`config.mk`:
```
export PLATFORM = asap7
export DESIGN_NAME = grid_interp
export DESIGN_NICKNAME = d
export VERILOG_FILES = /design/src/rtl/grid_interp_pkg.sv /design/src/rtl/grid_interp_acc.sv /design/src/rtl/grid_interp.sv
export SDC_FILE = /design/constraint.sdc
export NUM_CORES = 1
export LEC_CHECK = 0
export BUFFER_PORTS_ARGS = -buffer_cell BUFx2_ASAP7_75t_R
export CAP_MARGIN = 20
export CORE_MARGIN = 1
export CORE_UTILIZATION = 45
export CORNER = TC
export CTS_CLUSTER_DIAMETER = 10
export DETAILED_ROUTE_END_ITERATION = 10
export GPL_ROUTABILITY_DRIVEN = 1
export PLACE_DENSITY = 0.72
export SYNTH_ARGS = -nofsm -noshare
export SYNTH_HDL_FRONTEND = slang
export SYNTH_HIERARCHICAL = 1
export SYNTH_MINIMUM_KEEP_SIZE = 0
export SYNTH_SLANG_ARGS = --single-unit
```
`constraint.sdc`:
```
# times in ps, capacitances in fF
create_clock -name clk -period 451 [get_ports clk]
set_input_delay 22.55 -clock clk [delete_from_list [all_inputs] [get_ports clk]]
set_output_delay 22.55 -clock clk [all_outputs]
set_load 1 [all_outputs]
```
`src/rtl/grid_interp_pkg.sv`:
```
// Shared types and default sizing for the grid interpolator.
package grid_interp_pkg;

  typedef enum logic {
    IDLE = 1'b0,
    RUN  = 1'b1
  } state_e;

  localparam int DEF_WIDTH    = 10;
  localparam int DEF_LOG2_DIV = 5;

endpackage

```
`src/rtl/grid_interp_acc.sv`:
```
// Interpolation datapath: holds first marker, signed span and the running
// k*diff accumulator, and forms first + floor(k*diff / 2^LOG2_DIV).
module grid_interp_acc
  import grid_interp_pkg::*;
#(
  parameter int WIDTH    = DEF_WIDTH,
  parameter int LOG2_DIV = DEF_LOG2_DIV
) (
  input  logic             clk,
  input  logic             rst_n,
  input  logic             load_i,
  input  logic             step_i,
  input  logic [WIDTH-1:0] first_x_i,
  input  logic [WIDTH-1:0] sec_x_i,
  output logic [WIDTH-1:0] x_o
);

  localparam int AW = WIDTH + LOG2_DIV + 1;

  logic        [WIDTH-1:0] first_q, first_d;
  logic signed [WIDTH:0]   diff_q, diff_d;
  logic signed [AW-1:0]    acc_q, acc_d;
  logic        [WIDTH:0]   sum;
  logic                    unused_sum_msb;

  always_comb begin
    first_d = first_q;
    diff_d  = diff_q;
    acc_d   = acc_q;
    if (load_i) begin
      first_d = first_x_i;
      diff_d  = $signed({1'b0, sec_x_i}) - $signed({1'b0, first_x_i});
      acc_d   = '0;
    end else if (step_i) begin
      acc_d = acc_q + {{LOG2_DIV{diff_q[WIDTH]}}, diff_q};
    end
  end

  always_ff @(posedge clk or negedge rst_n) begin
    if (!rst_n) begin
      first_q <= '0;
      diff_q  <= '0;
      acc_q   <= '0;
    end else begin
      first_q <= first_d;
      diff_q  <= diff_d;
      acc_q   <= acc_d;
    end
  end

  // Dropping the low LOG2_DIV bits of a two's-complement value is an
  // arithmetic right shift, i.e. floor division; the true sum always fits WIDTH.
  assign sum            = {1'b0, first_q} + acc_q[AW-1:LOG2_DIV];
  assign x_o            = sum[WIDTH-1:0];
  assign unused_sum_msb = sum[WIDTH];

endmodule

```
`src/rtl/grid_interp.sv`:
```
// Grid interpolator top: IDLE/RUN sweep control with valid/ready output.
// Define GRID_INTERP_ENDPOINT_EN to also emit the endpoint beat (k = N).
module grid_interp
  import grid_interp_pkg::*;
#(
  parameter int WIDTH    = DEF_WIDTH,
  parameter int LOG2_DIV = DEF_LOG2_DIV
) (
  input  logic                clk,
  input  logic                rst_n,
  input  logic                start,
  input  logic [WIDTH-1:0]    first_x,
  input  logic [WIDTH-1:0]    sec_x,
  output logic                busy,
  output logic                out_valid,
  input  logic                out_ready,
  output logic [WIDTH-1:0]    out_x,
  output logic [LOG2_DIV:0]   out_idx,
  output logic                out_last,
  output logic                done
);

  localparam int N = 1 << LOG2_DIV;
`ifdef GRID_INTERP_ENDPOINT_EN
  localparam int K_LAST_I = N;
`else
  localparam int K_LAST_I = N - 1;
`endif
  localparam logic [LOG2_DIV:0] K_LAST = K_LAST_I[LOG2_DIV:0];

  state_e              state_q, state_d;
  logic [LOG2_DIV:0]   idx_q, idx_d;
  logic                done_q, done_d;
  logic                load;
  logic                hs;
  logic                is_last;

  assign load    = (state_q == IDLE) && start;
  assign hs      = out_valid && out_ready;
  assign is_last = (idx_q == K_LAST);

  always_comb begin
    state_d = state_q;
    idx_d   = idx_q;
    done_d  = 1'b0;
    case (state_q)
      IDLE: begin
        if (start) begin
          state_d = RUN;
          idx_d   = '0;
        end
      end
      RUN: begin
        if (hs) begin
          if (is_last) begin
            state_d = IDLE;
            idx_d   = '0;
            done_d  = 1'b1;
          end else begin
            idx_d = idx_q + 1'b1;
          end
        end
      end
      default: state_d = IDLE;
    endcase
  end

  always_ff @(posedge clk or negedge rst_n) begin
    if (!rst_n) begin
      state_q <= IDLE;
      idx_q   <= '0;
      done_q  <= 1'b0;
    end else begin
      state_q <= state_d;
      idx_q   <= idx_d;
      done_q  <= done_d;
    end
  end

  assign busy      = (state_q == RUN);
  assign out_valid = busy;
  assign out_idx   = idx_q;
  assign out_last  = busy && is_last;
  assign done      = done_q;

  grid_interp_acc #(
    .WIDTH    (WIDTH),
    .LOG2_DIV (LOG2_DIV)
  ) u_acc (
    .clk       (clk),
    .rst_n     (rst_n),
    .load_i    (load),
    .step_i    (hs),
    .first_x_i (first_x),
    .sec_x_i   (sec_x),
    .x_o       (out_x)
  );

endmodule

```
* Yosys cells after proc, flatten, opt, wreduce, memory -nomap -nowiden *
Index checks and enable logic that the tools add are counted.

word-level totals
  flip-flop bits (word level) = 45
  bits in latches = 0
  bits in writable memories = 0
  ROM bits = 0
  output and inout bits = 20
  word-level logic and storage cells = 32
  memories = 0

operators by class
  add/sub/neg operators = 4
  $mul = 0
  divide/modulo/power cells = 0
  magnitude comparators = 0
  equal/unequal tests = 3
  shifts and indexed selects = 0
  mux-type cells = 13
  bitwise operators = 1
  reductions and logical operators = 5

operators with widths
  cell                                                    count
  two-way mux 16 bit                                      2
  two-way mux 6 bit                                       3
  adder 16 bit                                            1
  case mux 6 bit (2 select lines)                         1
  subtractor 10 x 10 -> 11 bit                            1
  adder 10 bit                                            1
  adder 6 x 1 -> 6 bit (second input constant)            1
  == test 6 x 5 -> 1 bit (second input constant)          1
  two-way mux 1 bit                                       6
  logical AND 1 bit                                       3
  inequality test 2 x 1 -> 1 bit (second input constant)  1
  inequality test 2 bit (second input constant)           1
  case mux 1 bit (2 select lines)                         1
  AND reduction 2 bit                                     1
  nonzero test 2 bit                                      1
  NOT 1 bit                                               1

* Logic depth before layout (Yosys ltp) *
Gate-level depths: netlist of run 1.

  depth in word-level cells = 4
  mapped depth = 12

* By module *
The synthesis of run 1 kept the hierarchy.

by module, submodules not included
  module           instances  cells an instance  area each (sq um)  seq. area each (sq um)
  grid_interp_acc  1          324                45.256             13.647
  grid_interp      1          45                 6.269              3.033

* Worst setup path after synthesis of run 1 *
Ideal clock, no wire load.

  path kind = register to output
  from = reg u_acc.acc_q[6]
  to = out out_x[9]
  data arrival time = 361.1 ps
  setup slack = 67.4 ps
  cell stages (with the launch flop) = 12
  cell sequence = DFFASRHQNx1 -> INVx1 -> FAx1 -> INVx1 -> FAx1 -> MAJx2 -> MAJx2 -> MAJx2 -> MAJx2 -> MAJx2 -> MAJx2 -> XNOR2x1

between the ends
  word-level cells in the longest chain between the ends = 1

RTL lines
  item                    RTL line               source
  from (decl)             grid_interp_acc.sv:22  logic signed [AW-1:0] acc_q, acc_d;
  from (signal assigned)  grid_interp_acc.sv:43  acc_q <= '0;
  from (signal assigned)  grid_interp_acc.sv:47  acc_q <= acc_d;
  adder 10 bit            grid_interp_acc.sv:53  assign sum = {1'b0, first_q} + acc_q[AW-1:LOG2_DIV];
  to (decl)               grid_interp.sv:17      output logic [WIDTH-1:0] out_x,

No other way between the ends.

* Worst setup path after layout of run 1 *
  from = reg u_acc.first_q[0]
  to = out out_x[9]

between the ends
  word-level cells in the longest chain between the ends = 1

RTL lines
  item                    RTL line               source
  from (decl)             grid_interp_acc.sv:20  logic [WIDTH-1:0] first_q, first_d;
  from (signal assigned)  grid_interp_acc.sv:45  first_q <= first_d;
  adder 10 bit            grid_interp_acc.sv:53

No other way between the ends.

==> impl_metrics.ini, run 1 <==
[worst_setup_path]
arrival_ps = 427
start_kind = flip-flop
ff2ff_path_depth = 9
path_class = reg -> out
crit_required_ps = 428
path_max_fanout = 2
critPathCaptureType = output port

[synthesis]
async_reset_ff_share_pct = 100.0
syn_avg_cell_area_um2 = 0.1396
synth.area.top_cells = DFFASRHQNx1, XNOR2x2, MAJx2
synth_warnings = 33
ys_ff_latch = 44
synth_top_area_share_pct = 32.37
synth_area_um2 = 51.53
synth_top_cell_by_area = DFFASRHQNx1
synth_cells = 369
synth.distinct_cells = 46
yosysSeqAreaShare_pct = 32.37
synthFlopType = DFFASRHQNx1

[hold_path]
holdPathStages = 3
min-delay-path-class = in -> reg

[detailed_routing]
wire_per_inst_um = 1.663
first_pass_iters = 4
post-route-drc-count = 0
ant_nets = 0
num_vias = 3576
viasPerCell = 6.622
dr.first_iter.drc_count = 80
drt-total-wl_um = 898

[clocking]
htreeDepth = 2
clkTransAtPathRegs_ps = 27
numCtsBuffers = 5
insertion_delay_ps = 56
cts_sinks = 44
cts_root_buf = BUFx4
clockBufferDepth = 2
cts_tree = done

[outcome]
status = finished, final reports clean

[pwr]
powerDensity_nw_per_um2 = 14170
seqPwrFrac_pct = 28.0
power.internal_w = 0.0005226
peakVddDrop_mv = 5.483
switching_share_pct = 38.02
clkPwrFrac_pct = 8.1
power_leakage_nw = 42.76
p_switching_w = 0.0003207
p_total_w = 0.0008433
pwr-share-comb_pct = 64.0

[final_layout]
fin_util_pct = 53.14
syn2layout_area_growth_pct = 15.53
layout-drive-gt1-share_pct = 44.81
layout_common_cells = BUFx2, DFFASRHQNx1, TIEHIx1
layout_commonest_cell = BUFx2
nets = 492
antenna_cells = 0

[timing]
maxClockFrequency_mhz = 2224
worst_pin_slew_ps = 192.1
slew_headroom_pct = 39.98
min_period_ps = 449.7
setup_viol = 0
rsz0062_at_grt = true
drv_slew = 0
min_period_over_period_pct = 99.72
finClkSkew_ps = 3.336
hold_viol = 0

[global_route]
track_usage_pct = 6.968
grt_pass1_vias = 3419
grt_pass1_wl_um = 1510
grt_max_degree = 45
gr-total-overflow = 0

[floorplan]
start_util_pct = 46.00
ios = 44
core_area_um2 = 112.0
die_y_um = 12.70
dieArea_um2 = 161.3
fp.dieW_um = 12.70
row_count = 39

[place]
io_buffers = 43
place.gp.congestion = 0.5457
place_hpwl_um = 689.2

[flow_run]
drv_cap = 0
## registers in the layout, summed over array words and instances (netlist names)
name,cells
busy,1
done,1
out_idx,6
u_acc/acc_q,15
u_acc/diff_q,11
u_acc/first_q,10
## power groups by stage
stage | logic, W | clock network (W) | registers [W]
floorplan | 0.000467 | 0 | 0.000215
global route | 0.000565 | 0.0000723 | 0.000241
detailed placement | 0.000526 | 0 | 0.000239
global placement | 0.000520 | 0 | 0.000238
CTS | 0.000542 | 0.0000694 | 0.000236
finish | 0.000539 | 0.0000679 | 0.000236
## kinds of logic (layout without fill, tap and decap cells)
group	after synthesis	in the layout	synth area share [%]
AND/OR/NAND/NOR	102	102	18.34
AO/OA/AOI/OAI	89	89	20.29
buffers and inverters	62	113	7.385
XOR/XNOR	46	46	14.49
flip-flops	44	44	32.37
adder cells (fa/ha/maj)	24	24	6.961
other	2	44	0.1698
## through the flow
step	TNS [ps]	instances	setup WS [ps]	area (um2)	hold WS (ps)
after floorplan	0	411	67.39	53.36	1.387
after CTS	-2.277	540	-1.673	59.53	2.508
after global routing	-26.98	540	-14.39	59.53	2.522
final	0	540	1.285	59.53	3.104
after detailed placement	0	519	43.70	57.61	51.95
after global placement	0	519	50.73	57.61	51.61
## worst max-delay path, stage by stage (launching register included)
cell and delay, ps:
DFFASRHQNx1 67, NOR2x1 20, FAx1 21, INVx1 17
FAx1 23, MAJx2 34, MAJx2 30, MAJx2 29
MAJx2 30, MAJx2 29, MAJx2 30, XNOR2x1 21
BUFx3 19
## routing by layer
metal,track usage (%),vias to the layer above,wire [um]
M7,0,-,0
M6,0,0,0
M5,2.269,0,33
M4,1.660,34,65
M3,14.63,176,468
M2,15.36,1995,329
M1,-,1371,-
## synth_stat cells (2+ instances only)
cell / instances
AND4x1: 3
OR3x1: 13
MAJx2: 18
AOI22x1: 5
AO21x2: 2
FAx1: 6
AND5x1: 3
OA22x2: 3
TIEHIx1: 2
OR4x1: 5
NOR2x1: 13
BUFx6f: 3
BUFx2: 10
AO31x2: 2
OA211x2: 8
INVx2: 6
OA21x2: 17
XOR2x2: 13
OR2x2: 13
NAND3x1: 3
XNOR2x2: 27
BUFx3: 5
AO21x1: 25
AO22x1: 2
AO32x1: 2
INVx3: 2
AND3x1: 11
AO221x1: 5
INVx1: 34
OAI21x1: 4
DFFASRHQNx1: 44
AND2x2: 18
XNOR2x1: 6
AOI21x1: 8
NAND2x1: 17
## repair_timing
action	4_1_cts	5_1_grt
setup buffers	4	0
hold endpoints to repair	12	0
hold buffers	10	0
pin swaps	3	2
setup endpoints to repair	2	2
gates resized for setup	3	0
## layout make-up
class	count	area, um2
inverters	44	2.216
multi-input cells	261	30.95
tie cells	44	1.925
repair buffers	62	4.680
well taps	78	2.274
clock inverters	1	0.08748
clock buffers	6	0.7144
fillers	594	52.49
flip-flops and latches	44	16.68
## worst paths after layout
path,start,end,slack [ps]
worst max-delay path,u_acc/first_q[0],out_x[9],1
worst min-delay path,first_x[7],u_acc/first_q[7],3
worst max register to register,u_acc/diff_q[0],u_acc/acc_q[10],91
worst min register to register,out_idx[4],out_idx[4],60
max in group asynchronous,rst_n,u_acc/acc_q[5],396
min in group asynchronous,rst_n,u_acc/acc_q[12],12
Note: power is estimated with default switching activity, not from simulation.
==> inputs of run 2 (changes only) <==
Settings changed: PLACE_DENSITY 0.72 to 0.66.
==> impl_metrics.ini, run 2 (synthesis results as in run 1) <==
[detailed_routing]
dr.first_iter.drc_count = 115
ant_nets = 0
drt-total-wl_um = 908
first_pass_iters = 4
num_vias = 3568
viasPerCell = 6.620
wire_per_inst_um = 1.685
post-route-drc-count = 0

[timing]
rsz0062_at_grt = true
min_period_ps = 450.5
maxClockFrequency_mhz = 2220
timing.final.ws_setup_ps = 0.4818
whs_ps = 3.463
hold_viol = 0
finClkSkew_ps = 3.304
slew_headroom_pct = 37.86
setup_viol = 0
worst_pin_slew_ps = 198.8
min_period_over_period_pct = 99.89
drv_slew = 0

[floorplan]
die_y_um = 12.70
dieArea_um2 = 161.3
fp.dieW_um = 12.70
start_util_pct = 46.00
core_area_um2 = 112.0
row_count = 39
ios = 44

[final_layout]
nets = 491
layout_commonest_cell = BUFx2
reg.largest.list = u_acc/acc_q (15), u_acc/diff_q (11), u_acc/first_q (10)
antenna_cells = 0
largest_register_ffs = 15
layout.cells.non_filler = 539
design_area_um2 = 59.44
layout_common_cells = BUFx2, DFFASRHQNx1, TIEHIx1
regMostFlops = u_acc/acc_q
layout-drive-gt1-share_pct = 44.69
syn2layout_area_growth_pct = 15.36

[hold_path]
min-delay-path-class = in -> reg

[worst_setup_path]
critical-path-top-delay-family = adder cells
crit_required_ps = 428
critPathCaptureType = output port
path_buf_inv = 3
path_max_fanout = 2
crit_top_cell = MAJx2
cp_cell_sequence = NOR2x1 -> FAx1 -> INVx1 -> FAx1 -> INVx1 -> FAx1 -> MAJx2 -> MAJx2 -> MAJx2 -> MAJx2 -> XNOR2x2 -> BUFx3
start_kind = flip-flop
path_class = reg -> out
slowest_delay_ps = 64
cp_slowest_cell = DFFASRHQNx1
arrival_ps = 428

[flow_run]
drv_cap = 0

[outcome]
status = finished, final reports clean

[place]
place_hpwl_um = 689.1
io_buffers = 43
dp.cells = 520
place_area_um2 = 57.69
place_ws_ps = 48.91
place.gp.congestion = 0.5272

[global_route]
grt_pass1_wl_um = 1488
grt_max_degree = 45
gr-total-overflow = 0
grt_pass1_vias = 3319
track_usage_pct = 6.962

[clocking]
clkTransAtPathRegs_ps = 26
numCtsBuffers = 5
cts_sinks = 44
clockBufferDepth = 2
insertion_delay_ps = 57
cts_root_buf = BUFx4
cts_tree = done
htreeDepth = 2

[pwr]
power_leakage_nw = 42.71
powerDensity_nw_per_um2 = 14070
peakVddDrop_mv = 5.981
==> run 2: cell count changes in the layout (fill, tap and decap cells not counted) <==
cell	change
BUFx3	-1
==> run 2: final timing paths <==
check	startpoint	to	slack [ps]	cells past startpoint
worst max-delay path	u_acc/first_q[0]	out_x[8]	0.5	12
worst min-delay path	first_x[7]	u_acc/first_q[7]	3	3
worst max register to register	u_acc/diff_q[0]	u_acc/acc_q[10]	91	9
worst min register to register	out_idx[4]	out_idx[4]	60	1
max in group asynchronous	rst_n	out_idx[1]	394	2
min in group asynchronous	rst_n	u_acc/acc_q[13]	12	2
==> run 2: metrics by stage <==
stage                power, W  util, %  setup TNS, ps
finish              0.0008364    53.07              0
global route        0.0008730    53.07         -28.48
CTS                 0.0008412    53.07         -6.255
detailed placement  0.0007646    51.50              0
global placement    0.0007603    51.50              0
floorplan           0.0006816        -              0
==> run 2: per-layer routing <==
metal  global-route usage (%)  up-vias  share of wire (%)  routed length [um]
M1                          -     1370                  -                   -
M2                      16.39     2001                 39                 350
M3                      13.73      165                 50                 454
M4                      1.733       32                7.8                  71
M5                      2.219        0                3.4                  31
M6                          0        0                  0                   0
M7                          0        -                  0                   0
==> run 2: where the power goes <==
group          total [W]  switching (W)  internal [W]
clock          0.0000687      0.0000382     0.0000305
sequential      0.000236      0.0000662      0.000170
combinational   0.000532       0.000214      0.000317
==> run 2: timing repair <==
item,4_1_cts,5_1_grt
setup buffers,2,0
gates cloned,0,0
endpoints found under the hold margin,11,0
pin swaps,2,2
hold buffers,10,0
setup endpoints to repair,2,2
gates resized for setup,3,0
==> run 2: worst reg2reg max path, delay by kind of cell (launching register included) <==
kind                       cells  stage delay, ps
and+or+nand+nor                3              83
AOI/OAI and AO/OA              3              71
xor gates and xnor gates       1              39
DFF                            1              81
adders and majority gates      2              68
==> run 2: area by class of cell <==
cell class | count | area (um2)
Clock buffer | 6 | 0.7144
Clock inverter | 1 | 0.08748
Fill cell | 641 | 52.58
Inverter | 44 | 2.216
Multi-Input combinational cell | 261 | 30.95
Sequential cell | 44 | 16.68
Tap cell | 78 | 2.274
Tie cell | 44 | 1.925
Timing Repair Buffer | 61 | 4.593
==> inputs of run 3 (changes only) <==
Settings changed: MAX_ROUTING_LAYER from default to M5.
==> impl_metrics.ini, run 3 (synthesis results as in run 1) <==
[global_route]
grt_pass1_wl_um = 1487
grt_max_degree = 45
track_usage_pct = 9.009
gr-total-overflow = 0
grt_pass1_vias = 3350

[final_layout]
largest_register_ffs = 15
layout_commonest_cell = BUFx2
regMostFlops = u_acc/acc_q
reg.largest.list = u_acc/acc_q (15), u_acc/diff_q (11), u_acc/first_q (10)
nets = 494
syn2layout_area_growth_pct = 15.85
multi_input_area_um2 = 30.95
layout_common_cells = BUFx2, DFFASRHQNx1, TIEHIx1
nFillCells = 608
antenna_cells = 0
final-seq-area_um2 = 16.68
layout-drive-gt1-share_pct = 44.83
layout.cells.non_filler = 542

[outcome]
status = finished, final reports clean

[clocking]
cts_sinks = 44
cts_tree = done
cts_root_buf = BUFx4
insertion_delay_ps = 59
clkTransAtPathRegs_ps = 28
htreeDepth = 2
clockBufferDepth = 2
numCtsBuffers = 5

[detailed_routing]
wire_per_inst_um = 1.659
viasPerCell = 6.555
first_pass_iters = 3
drt-total-wl_um = 899
post-route-drc-count = 0
ant_nets = 0
num_vias = 3553
dr.first_iter.drc_count = 126

[place]
place.gp.congestion = 0.5321
place_hpwl_um = 684.3
io_buffers = 43
dp.cells = 520
place_ws_ps = 48.42

[timing]
finClkSkew_ps = 3.380
min_period_over_period_pct = 99.47
drv_slew = 0
hold_viol = 0
timing.final.ws_setup_ps = 2.386
slew_headroom_pct = 37.94
setup_viol = 0
maxClockFrequency_mhz = 2229
worst_pin_slew_ps = 198.6
min_period_ps = 448.6
rsz0062_at_grt = true

[worst_setup_path]
path_max_fanout = 2
ff2ff_setup_slack_ps = 93
start_kind = flip-flop
critPathCaptureType = output port
crit_required_ps = 428
path_class = reg -> out
arrival_ps = 426

[floorplan]
core_area_um2 = 112.0
fp.dieW_um = 12.70
row_count = 39
start_util_pct = 46.00
dieArea_um2 = 161.3
die_y_um = 12.70
ios = 44

[hold_path]
min-delay-path-class = in -> reg

[pwr]
powerDensity_nw_per_um2 = 14150
peakVddDrop_mv = 5.838
power_leakage_nw = 43.06

[flow_run]
drv_cap = 0
run 3: cell count changes in the layout (fill, tap and decap cells not counted):
cell / before / now
INVx2: 7 / 6
BUFx3: 10 / 13
INVx1: 33 / 34
run 3: metrics by stage:
| step | util [%] | hold WS [ps] | instance area [um2] | total power, W | TNS (ps) |
|---|---|---|---|---|---|
| 2_1_floorplan | - | 1.387 | 53.36 | 0.0006816 | 0 |
| 3_3_place_gp | 51.50 | 51.53 | 57.69 | 0.0007603 | 0 |
| 3_5_place_dp | 51.50 | 52.29 | 57.69 | 0.0007638 | 0 |
| 4_1_cts | 53.21 | 1.983 | 59.60 | 0.0008467 | -6.050 |
| 5_1_grt | 53.29 | 0.8001 | 59.69 | 0.0008815 | -22.20 |
| 6_report | 53.29 | 1.518 | 59.69 | 0.0008444 | 0 |
run 3: layout make-up:
class,instances,share of cell area (%)
clock buffers,6,1.197
clock inverters,1,0.1466
inverters,44,3.688
multi-input cells,261,51.86
flip-flops and latches,44,27.94
well taps,78,3.810
tie cells,44,3.224
repair buffers,64,8.134
run 3: report_power, final:
part	switching (W)	internal, W	leakage [nW]
clock	0.0000381	0.0000305	1.01
combinational	0.000216	0.000325	33.9
sequential	0.0000659	0.000170	8.11
total	0.000320	0.000525	43.1
run 3: path summary, 6_finish.rpt:
| path | start | end | cells past startpoint |
|---|---|---|---|
| min | first_x[7] | u_acc/first_q[7] | 3 |
| min in group asynchronous | rst_n | u_acc/acc_q[13] | 2 |
| min reg2reg | out_idx[4] | out_idx[4] | 1 |
| max in group asynchronous | rst_n | out_idx[2] | 2 |
| max | u_acc/acc_q[5] | out_x[9] | 12 |
| max reg2reg | u_acc/diff_q[0] | u_acc/acc_q[10] | 9 |
run 3: timing repair:
action                                  in CTS  in global routing
setup buffers                                4                  1
pin swaps                                    4                  3
endpoints found under the hold margin       11                  0
hold buffers                                10                  0
gates resized for setup                      2                  0
endpoints found under the setup margin       2                  2
run 3: per-layer routing:
layer | share of wire, % | wire (um) | global-route usage, %
M4 | 5.6 | 50 | 1.294
M6 | 0 | 0 | -
M3 | 49 | 439 | 13.60
M7 | 0 | 0 | -
M2 | 41 | 370 | 16.34
M5 | 4.2 | 38 | 2.622
run 3: critical path, stage by stage (launching register included):
cell and delay [ps]:
DFFASRHQNx1 67, NOR2x1 19, FAx1 20, INVx1 17, FAx1 24, MAJx2 34, MAJx2 30, MAJx2 29
MAJx2 30, MAJx2 29, MAJx2 30, XNOR2x1 21, BUFx3 19
